File: src/rtl/instr_fetch_unit_if.sv
// Fetch-unit bundle: instruction-memory req/ack port, redirect input and decode-side valid/ready head.
// master = fetch unit, slave = memory/decode/branch environment.
interface instr_fetch_unit_if #(
  parameter int unsigned XLEN = 32
);
  logic            imem_req;
  logic [XLEN-1:0] imem_addr;
  logic            imem_ack;
  logic [31:0]     imem_rdata;
  logic            redirect_valid;
  logic [XLEN-1:0] redirect_pc;
  logic            instr_valid;
  logic            instr_ready;
  logic [31:0]     instr;
  logic [XLEN-1:0] instr_pc;
  logic [6:0]      opcode;

  modport master (
    output imem_req, imem_addr,
    input  imem_ack, imem_rdata,
    input  redirect_valid, redirect_pc,
    output instr_valid, instr, instr_pc, opcode,
    input  instr_ready
  );

  modport slave (
    input  imem_req, imem_addr,
    output imem_ack, imem_rdata,
    output redirect_valid, redirect_pc,
    input  instr_valid, instr, instr_pc, opcode,
    output instr_ready
  );
endinterface

File: src/rtl/instr_fetch_unit.sv
// Sequential RV32I fetcher with a 2-entry in-order buffer; first instr_valid 2 cycles after reset on zero-wait memory.
// Fetching pauses while both buffer slots are occupied; redirects flush the buffer and drain any in-flight request.
module instr_fetch_unit #(
  parameter int unsigned     XLEN     = 32,
  parameter logic [XLEN-1:0] RESET_PC = '0
) (
  input  logic               clk,
  input  logic               rst,
  instr_fetch_unit_if.master ifu
);
  typedef enum logic [1:0] {S_IDLE, S_REQ, S_STALL, S_FLUSH} state_t;

  typedef struct packed {
    logic [31:0]     instr;
    logic [XLEN-1:0] pc;
  } entry_t;

  state_t          state_q, state_d;
  logic [XLEN-1:0] pc_q, pc_d;
  logic [XLEN-1:0] tgt_q, tgt_d;
  logic [1:0]      cnt_q, cnt_d;
  entry_t          head_q, head_d;
  entry_t          tail_q, tail_d;

  logic            imem_req;
  logic            ack;
  logic            pending;
  logic            push;
  logic            pop;
  logic            redir;
  logic [XLEN-1:0] redir_pc;
  entry_t          fetched;

  assign redir    = ifu.redirect_valid;
  assign redir_pc = ifu.redirect_pc & ~XLEN'(3);
  assign ack      = imem_req & ifu.imem_ack;
  assign pending  = imem_req & ~ifu.imem_ack;
  assign push     = ack & (state_q == S_REQ) & ~redir;
  assign pop      = (cnt_q != 2'd0) & ifu.instr_ready & ~redir;
  assign fetched  = '{instr: ifu.imem_rdata, pc: pc_q};

  always_ff @(posedge clk or posedge rst) begin
    if (rst) begin
      state_q <= S_IDLE;
    end else begin
      state_q <= state_d;
    end
  end

  always_comb begin
    state_d = state_q;
    case (state_q)
      S_IDLE:  state_d = S_REQ;
      S_REQ:   if (cnt_q == 2'd2) state_d = S_STALL;
      S_STALL: if (cnt_q != 2'd2) state_d = S_REQ;
      S_FLUSH: if (ack) state_d = S_REQ;
      default: state_d = S_IDLE;
    endcase
    // A request already on the bus must complete before the new stream can start.
    if (redir) state_d = pending ? S_FLUSH : S_REQ;
  end

  // Slot occupancy is judged on the registered count, so a same-cycle pop never opens a request.
  always_comb begin
    imem_req = 1'b0;
    case (state_q)
      S_REQ:   imem_req = (cnt_q != 2'd2);
      S_FLUSH: imem_req = 1'b1;
      default: imem_req = 1'b0;
    endcase
  end

  always_comb begin
    pc_d  = pc_q;
    tgt_d = tgt_q;
    if (push) pc_d = pc_q + XLEN'(4);
    if ((state_q == S_FLUSH) && ack) pc_d = tgt_q;
    if (redir) begin
      if (pending) tgt_d = redir_pc;
      else         pc_d  = redir_pc;
    end
  end

  always_comb begin
    cnt_d  = cnt_q;
    head_d = head_q;
    tail_d = tail_q;
    if (pop) begin
      head_d = tail_q;
      cnt_d  = cnt_q - 2'd1;
    end
    if (push) begin
      if (cnt_d == 2'd0) head_d = fetched;
      else               tail_d = fetched;
      cnt_d = cnt_d + 2'd1;
    end
    if (redir) cnt_d = 2'd0;
  end

  always_ff @(posedge clk or posedge rst) begin
    if (rst) begin
      pc_q   <= RESET_PC;
      tgt_q  <= RESET_PC;
      cnt_q  <= 2'd0;
      head_q <= '0;
      tail_q <= '0;
    end else begin
      pc_q   <= pc_d;
      tgt_q  <= tgt_d;
      cnt_q  <= cnt_d;
      head_q <= head_d;
      tail_q <= tail_d;
    end
  end

  assign ifu.imem_req    = imem_req;
  assign ifu.imem_addr   = pc_q;
  assign ifu.instr_valid = (cnt_q != 2'd0);
  assign ifu.instr       = head_q.instr;
  assign ifu.instr_pc    = head_q.pc;
  assign ifu.opcode      = head_q.instr[6:0];
endmodule

File: src/flat_wrapper.sv
// flat-port wrapper written by rule: the top's interface ports become plain ports
module instr_fetch_unit_flat 
#(
  parameter int unsigned     XLEN     = 32,
  parameter logic [XLEN-1:0] RESET_PC = '0
)
  (clk, rst, ifu_imem_req, ifu_imem_addr, ifu_imem_ack, ifu_imem_rdata, ifu_redirect_valid, ifu_redirect_pc, ifu_instr_valid, ifu_instr, ifu_instr_pc, ifu_opcode, ifu_instr_ready);
  instr_fetch_unit_if #(.XLEN(XLEN)) ifu_i ();
  input  logic clk;
  input  logic rst;
  output wire logic [$bits(ifu_i.imem_req)-1:0] ifu_imem_req;
  output wire logic [$bits(ifu_i.imem_addr)-1:0] ifu_imem_addr;
  input wire logic [$bits(ifu_i.imem_ack)-1:0] ifu_imem_ack;
  input wire logic [$bits(ifu_i.imem_rdata)-1:0] ifu_imem_rdata;
  input wire logic [$bits(ifu_i.redirect_valid)-1:0] ifu_redirect_valid;
  input wire logic [$bits(ifu_i.redirect_pc)-1:0] ifu_redirect_pc;
  output wire logic [$bits(ifu_i.instr_valid)-1:0] ifu_instr_valid;
  output wire logic [$bits(ifu_i.instr)-1:0] ifu_instr;
  output wire logic [$bits(ifu_i.instr_pc)-1:0] ifu_instr_pc;
  output wire logic [$bits(ifu_i.opcode)-1:0] ifu_opcode;
  input wire logic [$bits(ifu_i.instr_ready)-1:0] ifu_instr_ready;
  assign ifu_imem_req = ifu_i.imem_req;
  assign ifu_imem_addr = ifu_i.imem_addr;
  assign ifu_i.imem_ack = ifu_imem_ack;
  assign ifu_i.imem_rdata = ifu_imem_rdata;
  assign ifu_i.redirect_valid = ifu_redirect_valid;
  assign ifu_i.redirect_pc = ifu_redirect_pc;
  assign ifu_instr_valid = ifu_i.instr_valid;
  assign ifu_instr = ifu_i.instr;
  assign ifu_instr_pc = ifu_i.instr_pc;
  assign ifu_opcode = ifu_i.opcode;
  assign ifu_i.instr_ready = ifu_instr_ready;
  instr_fetch_unit #(.XLEN(XLEN), .RESET_PC(RESET_PC)) u_core (.clk(clk), .rst(rst), .ifu(ifu_i));
endmodule
File: config.mk
export PLATFORM = ihp-sg13g2
export DESIGN_NAME = instr_fetch_unit_flat
export DESIGN_NICKNAME = d
export VERILOG_FILES = /design/src/rtl/instr_fetch_unit_if.sv /design/src/rtl/instr_fetch_unit.sv /design/src/flat_wrapper.sv
export SDC_FILE = /design/constraint.sdc
export NUM_CORES = 1
export LEC_CHECK = 0
export ABC_AREA = 1
export BUFFER_PORTS_ARGS = -buffer_cell sg13g2_buf_2
export CORE_UTILIZATION = 56
export CTS_CLUSTER_SIZE = 7
export DETAILED_ROUTE_END_ITERATION = 12
export PLACE_DENSITY = 0.82
export SYNTH_ARGS = -nofsm -noshare
export SYNTH_HDL_FRONTEND = slang
export SYNTH_SLANG_ARGS = --single-unit
File: constraint.sdc
create_clock -name clk -period 5.9 [get_ports clk]
set_input_delay 1.77 -clock clk [delete_from_list [all_inputs] [get_ports clk]]
set_output_delay 1.77 -clock clk [all_outputs]
set_load 0.05 [all_outputs]
== Word-level counts from Yosys, hierarchy flattened ==
Cells that the tools add are included.
Word-level totals
  flip-flop bits (word level): 194
  input port bits: 69
  word-level logic and storage cells: 52
Cells by class
  add/subtract/negate cells: 3
  equal/unequal tests: 8
  mux-type cells: 17
  bitwise logic cells: 9
  reductions and logical operators: 7
Operators with widths (count)
  two-way mux 64 bit: 3
  two-way mux 32 bit: 4
  adder 32 x 3 -> 32 bit, second input constant: 1
  two-way mux 2 bit: 8
  one-hot mux 2 bit (4 select lines): 1
  bitwise AND 1 bit: 6
  == test 2 bit, second input constant: 3
  inequality test 3 x 2 -> 1 bit, second input constant: 2
  logical NOT 2 bit: 2
  AND reduction 2 bit: 2
  inequality test 3 bit, second input constant: 1
  NOT 1 bit: 3
  AND reduction 3 bit: 1
  adder 2 x 1 -> 2 bit, second input constant: 1
  == test 2 x 1 -> 1 bit, second input constant: 1
  inequality test 2 bit, second input constant: 1
  one-hot mux 1 bit (2 select lines): 1
  nonzero test 2 bit: 1
  subtractor 2 x 1 -> 2 bit, second input constant: 1
  logical AND 1 bit: 1

== Logic depth before layout (Yosys ltp) ==
Gate-level depths: netlist (run 1).
  depth in word-level cells: 9
  gate-level depth with buffers: 16
  mapped depth without buffers: 15

== Least setup slack after synthesis (run 1) ==
OpenSTA, ideal clock, no wires.
  kind: input to register
  start point: input ifu_redirect_valid
  end point: register u_core.pc_q[31] (netlist: u_core.ifu.imem_addr[31])
  setup time: 0.123 ns
  data arrival time: 3.415 ns
  required time: 5.777 ns
  setup slack: 2.362 ns
  cell stages on the path: 14
  cells stage by stage: nor3_2 -> nand3_1 -> nor3_2 -> nand4_1 -> nor3_2 -> nand4_1 -> nor3_2 -> nand4_1 -> buf_4 -> nor3_2 -> nand2_2 -> nand2_1 -> nand3_1 -> a21oi_1
Between the ends
  cells in the longest elaborated chain, start to end: 6
RTL lines
  start: declaration: line flat_wrapper.sv:15  | input wire logic [$bits(ifu_i.redirect_valid)-1:0] ifu_redirect_valid;
  NOT 1 bit: line instr_fetch_unit.sv:38  | assign push = ack & (state_q == S_REQ) & ~redir;
  bitwise AND 1 bit: line instr_fetch_unit.sv:38
  two-way mux 32 bit: line instr_fetch_unit.sv:76  | if (push) pc_d = pc_q + XLEN'(4);
  two-way mux 32 bit: line instr_fetch_unit.sv:77  | if ((state_q == S_FLUSH) && ack) pc_d = tgt_q;
  two-way mux 32 bit: line instr_fetch_unit.sv:79  | if (pending) tgt_d = redir_pc;
  two-way mux 32 bit *: line instr_fetch_unit.sv:78  | if (redir) begin
  via u_core.pc_d[31]: line instr_fetch_unit.sv:19  | logic [XLEN-1:0] pc_q, pc_d;
  end signal: assignment: line instr_fetch_unit.sv:108  | pc_q <= pc_d;
  end: declaration: line instr_fetch_unit.sv:19
Mark *: on every way through the listed nets, which the timed path passes. The rest lies on a longest branch.
A chain may end at the register's enable or synchronous reset.

== Worst setup path in the final report (run 1) ==
  start point: input ifu_redirect_valid
  end point: register u_core.pc_q[30] (netlist: u_core.ifu.imem_addr[30])
The elaborated chain is that of the path after synthesis.

==> summary by stage, run 1 <==
Power and ir drop
Per report_power, the combinational group accounts for 27.6% of the total. The leakage power figure is 679 nW. The switching power of the nets is approximately 1.7 mW. Net switching is 30.6% of the power. The power per cell area is between 200 and 300 nW/um^2.

The share of power burned in the clock network is a little over a fifth. The internal portion of the total power is 3.80 mW. Sequential cells burn 50.6% of the power.

Across the VDD grid, the largest voltage drop is 2.85 mV.

Timing
For the pin with the worst max-slew slack, the measured transition is around 460 ps. Setup repair after global routing left no endpoint under its margin. The max-slew violation total from the final report is 0. The tightest slew margin relative to the limit is approximately four fifths. Setup violations remaining at the end of the flow were counted as 0. After routing, the total negative slack on setup checks comes to 0 ps. The fmax is approximately 270 MHz. Hold timing on the final database bottoms out at a slack of ~290 ps. The final-report hold violation count is 0. For the final database, setup skew stands at about 10 ps. In the finished design, the share of the clock period the worst path needs comes to between 60% and 70%.

The number of max-fanout violations in the final report came to 1. After layout, the minimum clock period comes to approximately 3800 ps.

Setup path
The worst setup path is launched from an input pin. The classification of the worst setup path is input pin to flop. The element type at the critical path end is a flop.

The maximum fanout encountered on the critical timing path is 5. For the worst setup path, the data arrival time is roughly 4000 ps. The worst path required time is around 6100 ps.

Floorplanning
The core region is ~28000 um^2. Pin placement for this block handled 174 I/O pins. The die span in y is about 200 um. The die covers 42000 um^2. The initial standard-cell utilization of the core is 57.4%. The number of placement rows is between 40 and 50. During tapcell insertion the tool placed 0 well taps. The chip width is between 200 and 250 um.

Final layout
Relative to the synthesized area, the layout overhead comes to 21.0%. At the end of the flow, the number of nets in the layout was around 1.4k. The layout has 1295 filler cells. Registers take about 9500 um^2.

The most common library cell in the layout ignoring fill and taps is sg13g2_inv_1. The footprint of the multi-input gates is 5020 um^2. The library cells used most frequently in the layout, excluding fill and tap cells, are sg13g2_inv_1 (213), sg13g2_dfrbpq_1 (194), sg13g2_buf_2 (171). The number of antenna diodes in the final layout is 0.

Cells with a size suffix above 1 make up between 10% and 20% of the layout.

Synthesis
The net count after synthesis is ~1.1k. In this run, synthesis produced a sequential element count of between 150 and 200. The dominant combinational cell family by area after synthesis is compound AO/OA/AOI/OAI gates. The number of unique standard cell types used by synthesis is 23. The synthesized netlist devotes between 10% and 20% of its cell area to compound gates. The mux contribution to synthesized area is less than 1%. Summing the areas of all xor and xnor instances in the mapped netlist gives less than 1% of the synthesized area.

Of the total synthesized cell area, the portion taken by AND, OR, NAND and NOR gates is 12.7%. For this run, the number of Yosys warnings is 1. Each instance of the synthesized netlist takes up on average about 16 um^2.

The instance count of the mapped netlist is between 1k and 1.5k. In this run the cell area of the synthesized design comes to between 15000 and 20000 um^2. The sequential fraction of the synthesis area is ~59%.

Clock network
The clock sink count is between 150 and 200. Post-CTS timing repair inserted 0 buffers for setup. Clock latency on the worst-skew pair, taken at its later pin, is 370 ps. The clock-pin slew on the worst setup and hold paths is ~30 ps.

Counting the buffers created by CTS gives 49. The hold buffer count at cts is 0. Gates resized during post-CTS repair numbered 0. In this run the clock root is driven by a sg13g2_buf_8. The longest clock path from root to sink contains 3 buffers.

The TritonCTS clock tree is built. In this run the number of H-tree levels came out at 5.

Global route
The first global-routing pass estimated around 47 mm of wire. The via count of the first global-routing pass is about 7.4k. The number of antenna violations at the first check in global routing came to 0. Entering global routing, the biggest net connects 17 pins.

The total congestion overflow is 0. Global routing consumed, over all layers together, about a tenth of the routing resources.

Place
The count of buffers added on input and output ports is 171. The HPWL after detailed placement is ~24 mm. The last weighted congestion value of the routability-driven placer is around 0.5.

Detailed routing
The final routed wirelength across all metal layers is slightly above 30 mm. Dividing the detail-routed wire length by the instance count gives 23.4 um. The detail-routed via count per cell is ~5.7.

Once detail routing completed, the nets flagged for antenna violations numbered 0. The number of optimization iterations in the first detailed-route pass is 5. Detailed routing inserted a total of between 7k and 8k vias. The number of design rule violations left after detail routing is 0.

The number of DRC markers after the initial detailed-route iteration is ~380.

Min path
The path category of the worst min-delay check is flop to flop.

Outcome
The final reports fail on max-fanout violations. The flow ran to the end, but the final reports show violations.

Job
The max-capacitance violation count is 0.
## state kept, by name, summed over array words and instances (netlist names)
register              count
u_core.ifu.imem_addr     32
u_core.tail_q            64
u_core.ifu.instr         32
u_core.state_q            2
u_core.cnt_q              2
u_core.ifu.instr_pc      32
u_core.tgt_q             30
## per-layer routing
metal / GRT usage, % / routed length (um) / vias to the layer above
Metal1: - / - / 4041
Metal2: 24.0 / 15900 / 3277
Metal3: 15.5 / 13800 / 166
Metal4: 0.0318 / 877 / 0
Metal5: 0 / 0 / -
## cell usage after synthesis
cell             count  area share (%)
sg13g2_inv_4         1           0.067
sg13g2_nor3_1       73             4.1
sg13g2_inv_2         1           0.045
sg13g2_a221oi_1      1           0.090
sg13g2_nand2_2       1           0.067
sg13g2_nand3_1      18             1.0
sg13g2_and2_1        2            0.11
sg13g2_nor3_2        5            0.50
sg13g2_nand3b_1      2            0.16
sg13g2_nor2b_1       3            0.17
sg13g2_nor2_2        1           0.067
sg13g2_mux2_1        3            0.34
sg13g2_nand2_1      65             2.9
sg13g2_o21ai_1     127             7.1
sg13g2_inv_1       211             7.1
sg13g2_a22oi_1      20             1.3
sg13g2_nor2_1       75             3.4
sg13g2_xnor2_1       8            0.72
sg13g2_buf_4         1           0.090
sg13g2_a21oi_1     155             8.7
sg13g2_dfrbpq_1    194              59
sg13g2_nand4_1       4            0.27
sg13g2_buf_1        66             3.0
## metrics by stage
| stage | worst slack (ps) | area [um^2] | std cells | total power, mW | util, % |
|---|---|---|---|---|---|
| finish | 2140 | 19600 | 1305 | 5.48 | 69.5 |
| global route | 1880 | 19600 | 1305 | 5.71 | 69.5 |
| floorplan | 632 | 16200 | 1037 | 3.82 | - |
| CTS | 2130 | 19600 | 1305 | 5.51 | 69.5 |
| detailed placement | 1790 | 18100 | 1254 | 4.30 | 64.1 |
| global placement | 1810 | 18100 | 1254 | 4.25 | 64.1 |
## cell families after synthesis
kind of cell	count (synthesis)
flops	194
mux	3
xor+xnor	8
simple gates	249
buf+inv	280
compound gates	303
## critical path, stage by stage
cell and delay, ps:
sg13g2_buf_2 80, sg13g2_nor3_2 140, sg13g2_nand3_1 180, sg13g2_nor3_2 130
sg13g2_nand4_1 240, sg13g2_nor3_2 200, sg13g2_nand4_1 300, sg13g2_nor3_2 180
sg13g2_nand4_1 300, sg13g2_nor3_2 200, sg13g2_inv_1 80, sg13g2_nand2_1 40
sg13g2_nand3_1 70, sg13g2_a22oi_1 80
## final cells by class
cell class,count,area share (%)
Sequential cell,194,48.5
Multi-Input combinational cell,563,25.6
Timing Repair Buffer,284,12.1
Clock buffer,49,7.68
Inverter,213,5.96
Clock inverter,2,0.0556
## final timing paths
path / from / to / slack, ps / depth (start not counted)
max in group asynchronous: rst / u_core.ifu.instr[2] / 3120 / 6
worst max-delay path: ifu_redirect_valid / u_core.ifu.imem_addr[30] / 2140 / 14
min in group asynchronous: rst / u_core.state_q[0] / 1820 / 2
worst min-delay path: u_core.tail_q[22] / u_core.tail_q[22] / 290 / 2
worst max register to register: u_core.state_q[0] / u_core.ifu.imem_addr[30] / 3410 / 14
worst min register to register: u_core.tail_q[22] / u_core.tail_q[22] / 290 / 2
## power by group through the flow
| stage | registers, mW | logic (mW) | clock network [mW] |
|---|---|---|---|
| 2_1_floorplan | 3.24 | 0.578 | 0 |
| 3_3_place_gp | 2.77 | 1.48 | 0 |
| 3_5_place_dp | 2.79 | 1.51 | 0 |
| 4_1_cts | 2.78 | 1.52 | 1.21 |
| 5_1_grt | 2.82 | 1.63 | 1.26 |
| 6_report | 2.78 | 1.51 | 1.19 |
No activity file was read; power rests on OpenSTA's default activity.
==> run 2, diff against run 1 <==
clock period = 3.7 ns   (was 5.9 ns; I/O delays follow)
==> run 2 against run 1 <==
Against the previous run: the run still ends with max-fanout violations unresolved; count of clock-buffer cells in the layout did not move; utilization rose by 0.30 points; critical path depth is the same; register-to-register slack worse by 2200 ps; sequential share of layout area shrank 0.21 points; die area did not move; global-route usage increased by 0.46 points; critical path type unchanged.
==> summary by stage, run 2 (same netlist as run 1, synthesis figures left out) <==
Detailed routing
The number of design rule violations left after detail routing is 0. The number of antenna-violating nets in the routed design is 0. The final routed wirelength across all metal layers is roughly 32 mm. The first routing iteration left ~550 violations. The pre-antenna-repair detailed-routing pass consisted of 4 iterations.

The detail-routed net length per standard cell is around 24 um. The total via count in the routed design is between 7k and 8k. The detail-routed via count per cell is 5.79.

Min path
The path category of the worst min-delay check is flop to flop. In this run the most critical hold path is launched from u_core.tail_q[4].

Clock network
TritonCTS built the clock tree. The hold buffer count at cts is 0. The clock passes through at most 3 buffers. Buffers added to address setup during post-CTS repair amount to 0. The number of clock buffers inserted by TritonCTS is 49. The CTS H-tree depth is 5. The master cell of the clock root buffer is sg13g2_buf_8.

In this run, post-CTS repair resized a total of 0 instances. The later pin in the worst-skew pair is clocked with a latency of ~370 ps. The clock-pin slew on the worst setup and hold paths is 30 ps. The clock drives 194 sinks.

Power and ir drop
The total power is between 8 and 9 mW. The power per cell area is 447 nW/um^2. The leakage power figure is 673 nW. IR analysis of the VDD net gives a maximum drop of approximately 7 mV.

Final layout
In the layout the commonest cells are sg13g2_inv_1 (212), sg13g2_dfrbpq_1 (194), sg13g2_buf_2 (177). The final net count is approximately 1.4k. The area growth from synthesis to final layout is 21.5%. Fill cells in the final layout number 1283.

Leaving out fill and tap cells, the most frequent cell in the layout is sg13g2_inv_1. The number of antenna cells inserted is 0. The footprint of the multi-input gates is between 5000 and 6000 um^2.

After routing the design area is just under 20000 um^2. Cells fill between 60% and 70% of the core in the end. The fraction of layout instances using a drive strength above 1 is 17.9%. The register with the most flip-flops in the layout has 64 of them.

The register bank with the most flops is u_core.tail_q. The total area of sequential cells is approximately 9500 um^2.

Job
The max-capacitance violation count is 0.

Floorplanning
Across the placement rows, the number of tap cells is 0. The initialized floorplan defines 44 standard-cell rows. The placeable core region is roughly 28000 um^2. The I/O pin total is ~170. The initial standard-cell utilization of the core is a little under three fifths. The total die area is 42000 um^2. In this run the vertical extent of the chip is slightly above 200 um.

In this run the horizontal extent of the chip is between 200 and 250 um.

Timing
Dividing the final minimum period by the clock period gives a little over four fifths. The max-slew violation total from the final report is 0. The slew at the pin closest to its max-slew limit is 509 ps. The number of max-fanout violations in the final report is 1. Timing would allow up to 322 MHz. Headroom to the max-slew limit came out at between 70% and 80%. After routing, the total negative slack on setup checks comes to 0 ps. The final-report hold violation count came to 0.

Counting I/O delays and the setup requirement, the final critical path takes roughly 3100 ps. Setup repair after global routing left no endpoint under its margin. The number of failing setup endpoints in the final timing report is 0. The final setup skew is roughly 5.9 ps.

Setup path
In this run the worst setup path begins at ifu_redirect_valid. The kind of start point of the critical path is an input pin. The worst setup path is of the input pin to flop kind. In this run the critical register-to-register path is launched from u_core.state_q[0]. For the worst setup path, the data required time is 3930 ps.

Of all nets on the critical path, the largest fanout is 5. The worst setup path is captured at a flop. The data arrival time of the worst path is between 3000 and 4000 ps.

Global route
The via count of the first global-routing pass is around 7.6k. The total congestion overflow is 0. The first global-routing pass estimated 49.5 mm of wire. The number of antenna violations at the first check in global routing is 0. The largest net degree at the start of global routing is 17. The global-route usage over all layers is just over 10%.

Place
The port buffer count is roughly 170. The placed instances occupy a cell area of about 18000 um^2. The HPWL after detailed placement is 24.8 mm. The last weighted congestion value of the routability-driven placer is 0.499.

Outcome
The final reports fail on max-fanout violations. The flow ran to the end, but the final reports show violations.
[run 2: report_power, final]
part	internal, mW	switching [mW]	total [mW]
logic	0.713	1.73	2.45
registers	4.07	0.360	4.43
clock network	1.28	0.632	1.92
[run 2: final timing paths]
path	end	slack, ps	depth (start not counted)
min in group asynchronous	u_core.tgt_q[3]	1030	2
max	u_core.ifu.imem_addr[30]	590	14
min	u_core.tail_q[4]	290	2
max reg2reg	u_core.ifu.imem_addr[30]	1210	14
max in group asynchronous	u_core.ifu.instr[0]	1850	6
min reg2reg	u_core.tail_q[4]	290	2
[run 2: critical path, cell delays in order]
cell            delay [ps]
sg13g2_buf_2            80
sg13g2_nor3_2          140
sg13g2_nand3_1         170
sg13g2_nor3_2          140
sg13g2_nand4_1         240
sg13g2_nor3_2          210
sg13g2_nand4_1         210
sg13g2_nor3_2          160
sg13g2_nand4_1         330
sg13g2_nor3_2          200
sg13g2_inv_1            90
sg13g2_nand2_1          50
sg13g2_nand3_1          90
sg13g2_a22oi_1         100
[run 2: area by class of cell]
class                           count  area share, %
Clock inverter                      2         0.0554
Timing Repair Buffer              294           12.5
Sequential cell                   194           48.3
Multi-Input combinational cell    563           25.5
Clock buffer                       49           7.65
Inverter                          213           5.94
[run 2: per-layer routing]
metal | vias to the layer above | routed length [um] | GRT usage (%)
Metal1 | 4060 | - | -
Metal2 | 3370 | 16900 | 25.1
Metal3 | 184 | 14200 | 16.1
Metal4 | 2 | 1030 | 0.254
Metal5 | - | 7 | 0
[run 2: stage by stage]
step                      instances  setup slack [ps]  hold slack [ps]
after floorplan                1037               711              268
after global placement         1264               387              279
after detailed placement       1264               317              281
after CTS                      1315               614              290
after global routing           1315               392              306
final                          1315               591              290
==> run 3, diff against run 2 <==
clock period = 3.1 ns   (was 3.7 ns; I/O delays follow)
==> run 3 against run 2 <==
Against the previous run: critical endpoint unchanged; worst setup slack worse by 230 ps; the run still ends with max-fanout violations unresolved; global-route usage increased by 0.18 points; die area is the same; critical path type unchanged; combinational power rose by 20%; cell area increased by 0.43%; count of clock-buffer cells in the layout stayed put; hold slack worse by 2.0 ps; sequential power up 19%; total power up 19%.
==> summary by stage, run 3 (same netlist as run 1, synthesis figures left out) <==
Floorplanning
From bottom edge to top edge, the die measures 205 um. The total die area is 42000 um^2. The initial utilization of the core area, before any placement, comes to roughly 57%. The well-tap cell count is 0. The I/O pin total is about 170. The placeable core region is ~28000 um^2.

The number of placement rows is 44. The floorplan step set the die width to roughly 210 um.

Setup path
The signal on the critical path passes through buf_2, nor3_2, nand3_1, nor3_2, nand4_1, nor3_2, nand4_1, nor3_2, nand4_1, nor3_2, inv_1, nand2_1, nand3_1, a22oi_1. The kind of start point of the critical path is an input pin. The worst setup path is captured at a flop. The number of cells on the worst reg-to-reg path is 14.

The critical-path cell with the highest stage delay is sg13g2_nand4_1. The critical path buffer and inverter count is 2. The data arrival time of the worst path is between 2000 and 3000 ps.

The critical path runs through a total of 14 cells. The critical path's top delay family is simple AND/OR/NAND/NOR gates. The maximum fanout encountered on the critical timing path is 5.

STA puts the critical path data required time at ~3300 ps. The stage delay of the slowest cell on the critical path is roughly 260 ps. The critical path is of the input pin to flop type. The cell that appears most often on the critical path is sg13g2_nor3_2.

Global route
The Metal2 usage in global routing is around a quarter. The first global-routing pass estimated ~50 mm of wire. The total congestion overflow is 0. The global-route usage over all layers is between 10% and 20%. The largest net degree at the start of global routing is 17. The number of antenna violations at the first check in global routing is 0. In the global route stage, Metal4 resource usage came out at less than 1%.

The via count of the first global-routing pass came to between 7k and 8k. For this run, global-route usage on Metal3 was measured as 15.8%. The layer flagged by global routing as most heavily used is Metal2.

Clock network
The clock-pin slew on the worst setup and hold paths is roughly 30 ps. The TritonCTS clock tree is built. The master cell of the clock root buffer is sg13g2_buf_8.

The number of post-CTS setup repair buffers is 0. The H-tree was split into 5 levels. The clock sink count is 194.

The count of cells resized by post-cts repair is 0. The clock passes through at most 3 buffers. Clock tree synthesis inserted a total of 49 buffers. In this run, post-CTS hold repair placed 0 buffers.

Clock latency on the worst-skew pair, taken at its later pin, is 370 ps.

Place
Input and output buffers added on the ports amount to roughly 170. The post-placement cell count is about 1.3k. The worst setup timing slack at the placement stage is about 35 ps.

The last weighted congestion value of the routability-driven placer is around 0.50. Detailed placement finished with a half-perimeter wire length of 25.0 mm.

Min path
The worst hold path stage count is 2. The path class of the tightest hold or removal check is flop to flop.

Detailed routing
The number of design rule violations left after detail routing is 0. The number of antenna-violating nets in the routed design is 0. The final routed wirelength across all metal layers is around 33 mm. The number of DRC markers after the initial detailed-route iteration is 419. For this run, the detailed router's first-pass iteration total came to 5. For this block, the via count after detailed routing is 7855. The detail-routed net length per standard cell is about 25 um. The detail-routed via count per cell is 5.92.

Timing
The slew at the pin closest to its max-slew limit is about 430 ps. Setup repair after global routing left no endpoint under its margin. The max-slew violation total from the final report is 0. The final-layout setup total negative slack is 0 ps. The worst pin sits at a relative slew slack of between 80% and 90%. For this run, the top clock speed supported by timing is approximately 360 MHz. The minimum period implied by the final worst setup slack is about 2700 ps. The worst path setup slack after routing is 360 ps.

The share of the clock period used by the worst path is between 80% and 90%. The final-report hold violation count was 0. The number of failing setup endpoints in the final timing report is 0. The number of max-fanout violations in the final report is 1.

The final setup skew is 5.08 ps.

Final layout
The number of antenna cells inserted is 0. The register with the most flip-flops in the layout has 64 of them. The library cells used most frequently in the layout, excluding fill and tap cells, are sg13g2_inv_1 (212), sg13g2_dfrbpq_1 (194), sg13g2_buf_2 (176). In the final design database the tool counted approximately 1.4k nets. Relative to the synthesized area, the layout overhead comes to 22.0%. The fraction of layout instances using a drive strength above 1 is roughly 18%.

u_core.tail_q holds more flip-flops than any other register. The most common library cell in the layout ignoring fill and taps is sg13g2_inv_1. Once layout is complete, the cells apart from fillers number between 1k and 1.5k.

Power and ir drop
Total power for the finished layout comes to approximately 10 mW. The worst-case IR drop observed on VDD is 4.90 mV. The leakage power figure is 670 nW. The power per cell area is 531 nW/um^2.

Outcome
The run finished, with violations left. The checks that failed: max-fanout violations.

Job
The tool flagged a number of max-cap violations equal to 0.
==> run 3: worst reg2reg max path, stage delays in order (launching register included) <==
cell             delay, ps
sg13g2_dfrbpq_1        190
sg13g2_inv_4            40
sg13g2_nor3_2          130
sg13g2_nand3_1         180
sg13g2_nor3_2          140
sg13g2_nand4_1         260
sg13g2_nor3_2          130
sg13g2_nand4_1         190
sg13g2_nor3_2          170
sg13g2_nand4_1         260
sg13g2_nor3_2          180
sg13g2_inv_1            80
sg13g2_nand2_1          50
sg13g2_nand3_1          80
sg13g2_a22oi_1          90
==> run 3: stage by stage <==
step,hold slack [ps],util [%],area [um^2]
after floorplan,268,-,16200
after global placement,278,64.7,18200
after detailed placement,282,64.7,18200
after CTS,290,70.1,19700
after global routing,302,70.1,19700
final,288,70.1,19700
==> run 3: final cells by class <==
class                           instances  area [um^2]
Clock buffer                           49         1500
Clock inverter                          2         10.9
Fill cell                            1284         8430
Inverter                              213         1170
Multi-Input combinational cell        563         5020
Sequential cell                       194         9500
Timing Repair Buffer                  306         2540
==> run 3: layer usage <==
metal | routed length [um] | up-vias
Metal5 | 7 | -
Metal3 | 14100 | 274
Metal1 | - | 4096
Metal4 | 1770 | 2
Metal2 | 16700 | 3483
==> run 3: worst paths after layout <==
path                                    startpoint                  endpoint  slack, ps
worst min register to register   u_core.tail_q[59]         u_core.tail_q[59]        290
min in group asynchronous                      rst           u_core.tgt_q[5]       1020
worst min-delay path             u_core.tail_q[59]         u_core.tail_q[59]        290
max in group asynchronous                      rst   u_core.ifu.instr_pc[23]       1500
worst max-delay path            ifu_redirect_valid  u_core.ifu.imem_addr[30]        360
worst max register to register   u_core.state_q[0]  u_core.ifu.imem_addr[30]        800
==> run 3: report_power, final <==
part / switching (mW) / total, mW / internal [mW]
clock network: 0.736 / 2.27 / 1.53
registers: 0.429 / 5.29 / 4.86
logic: 2.08 / 2.93 / 0.853
total: 3.24 / 10.5 / 7.25
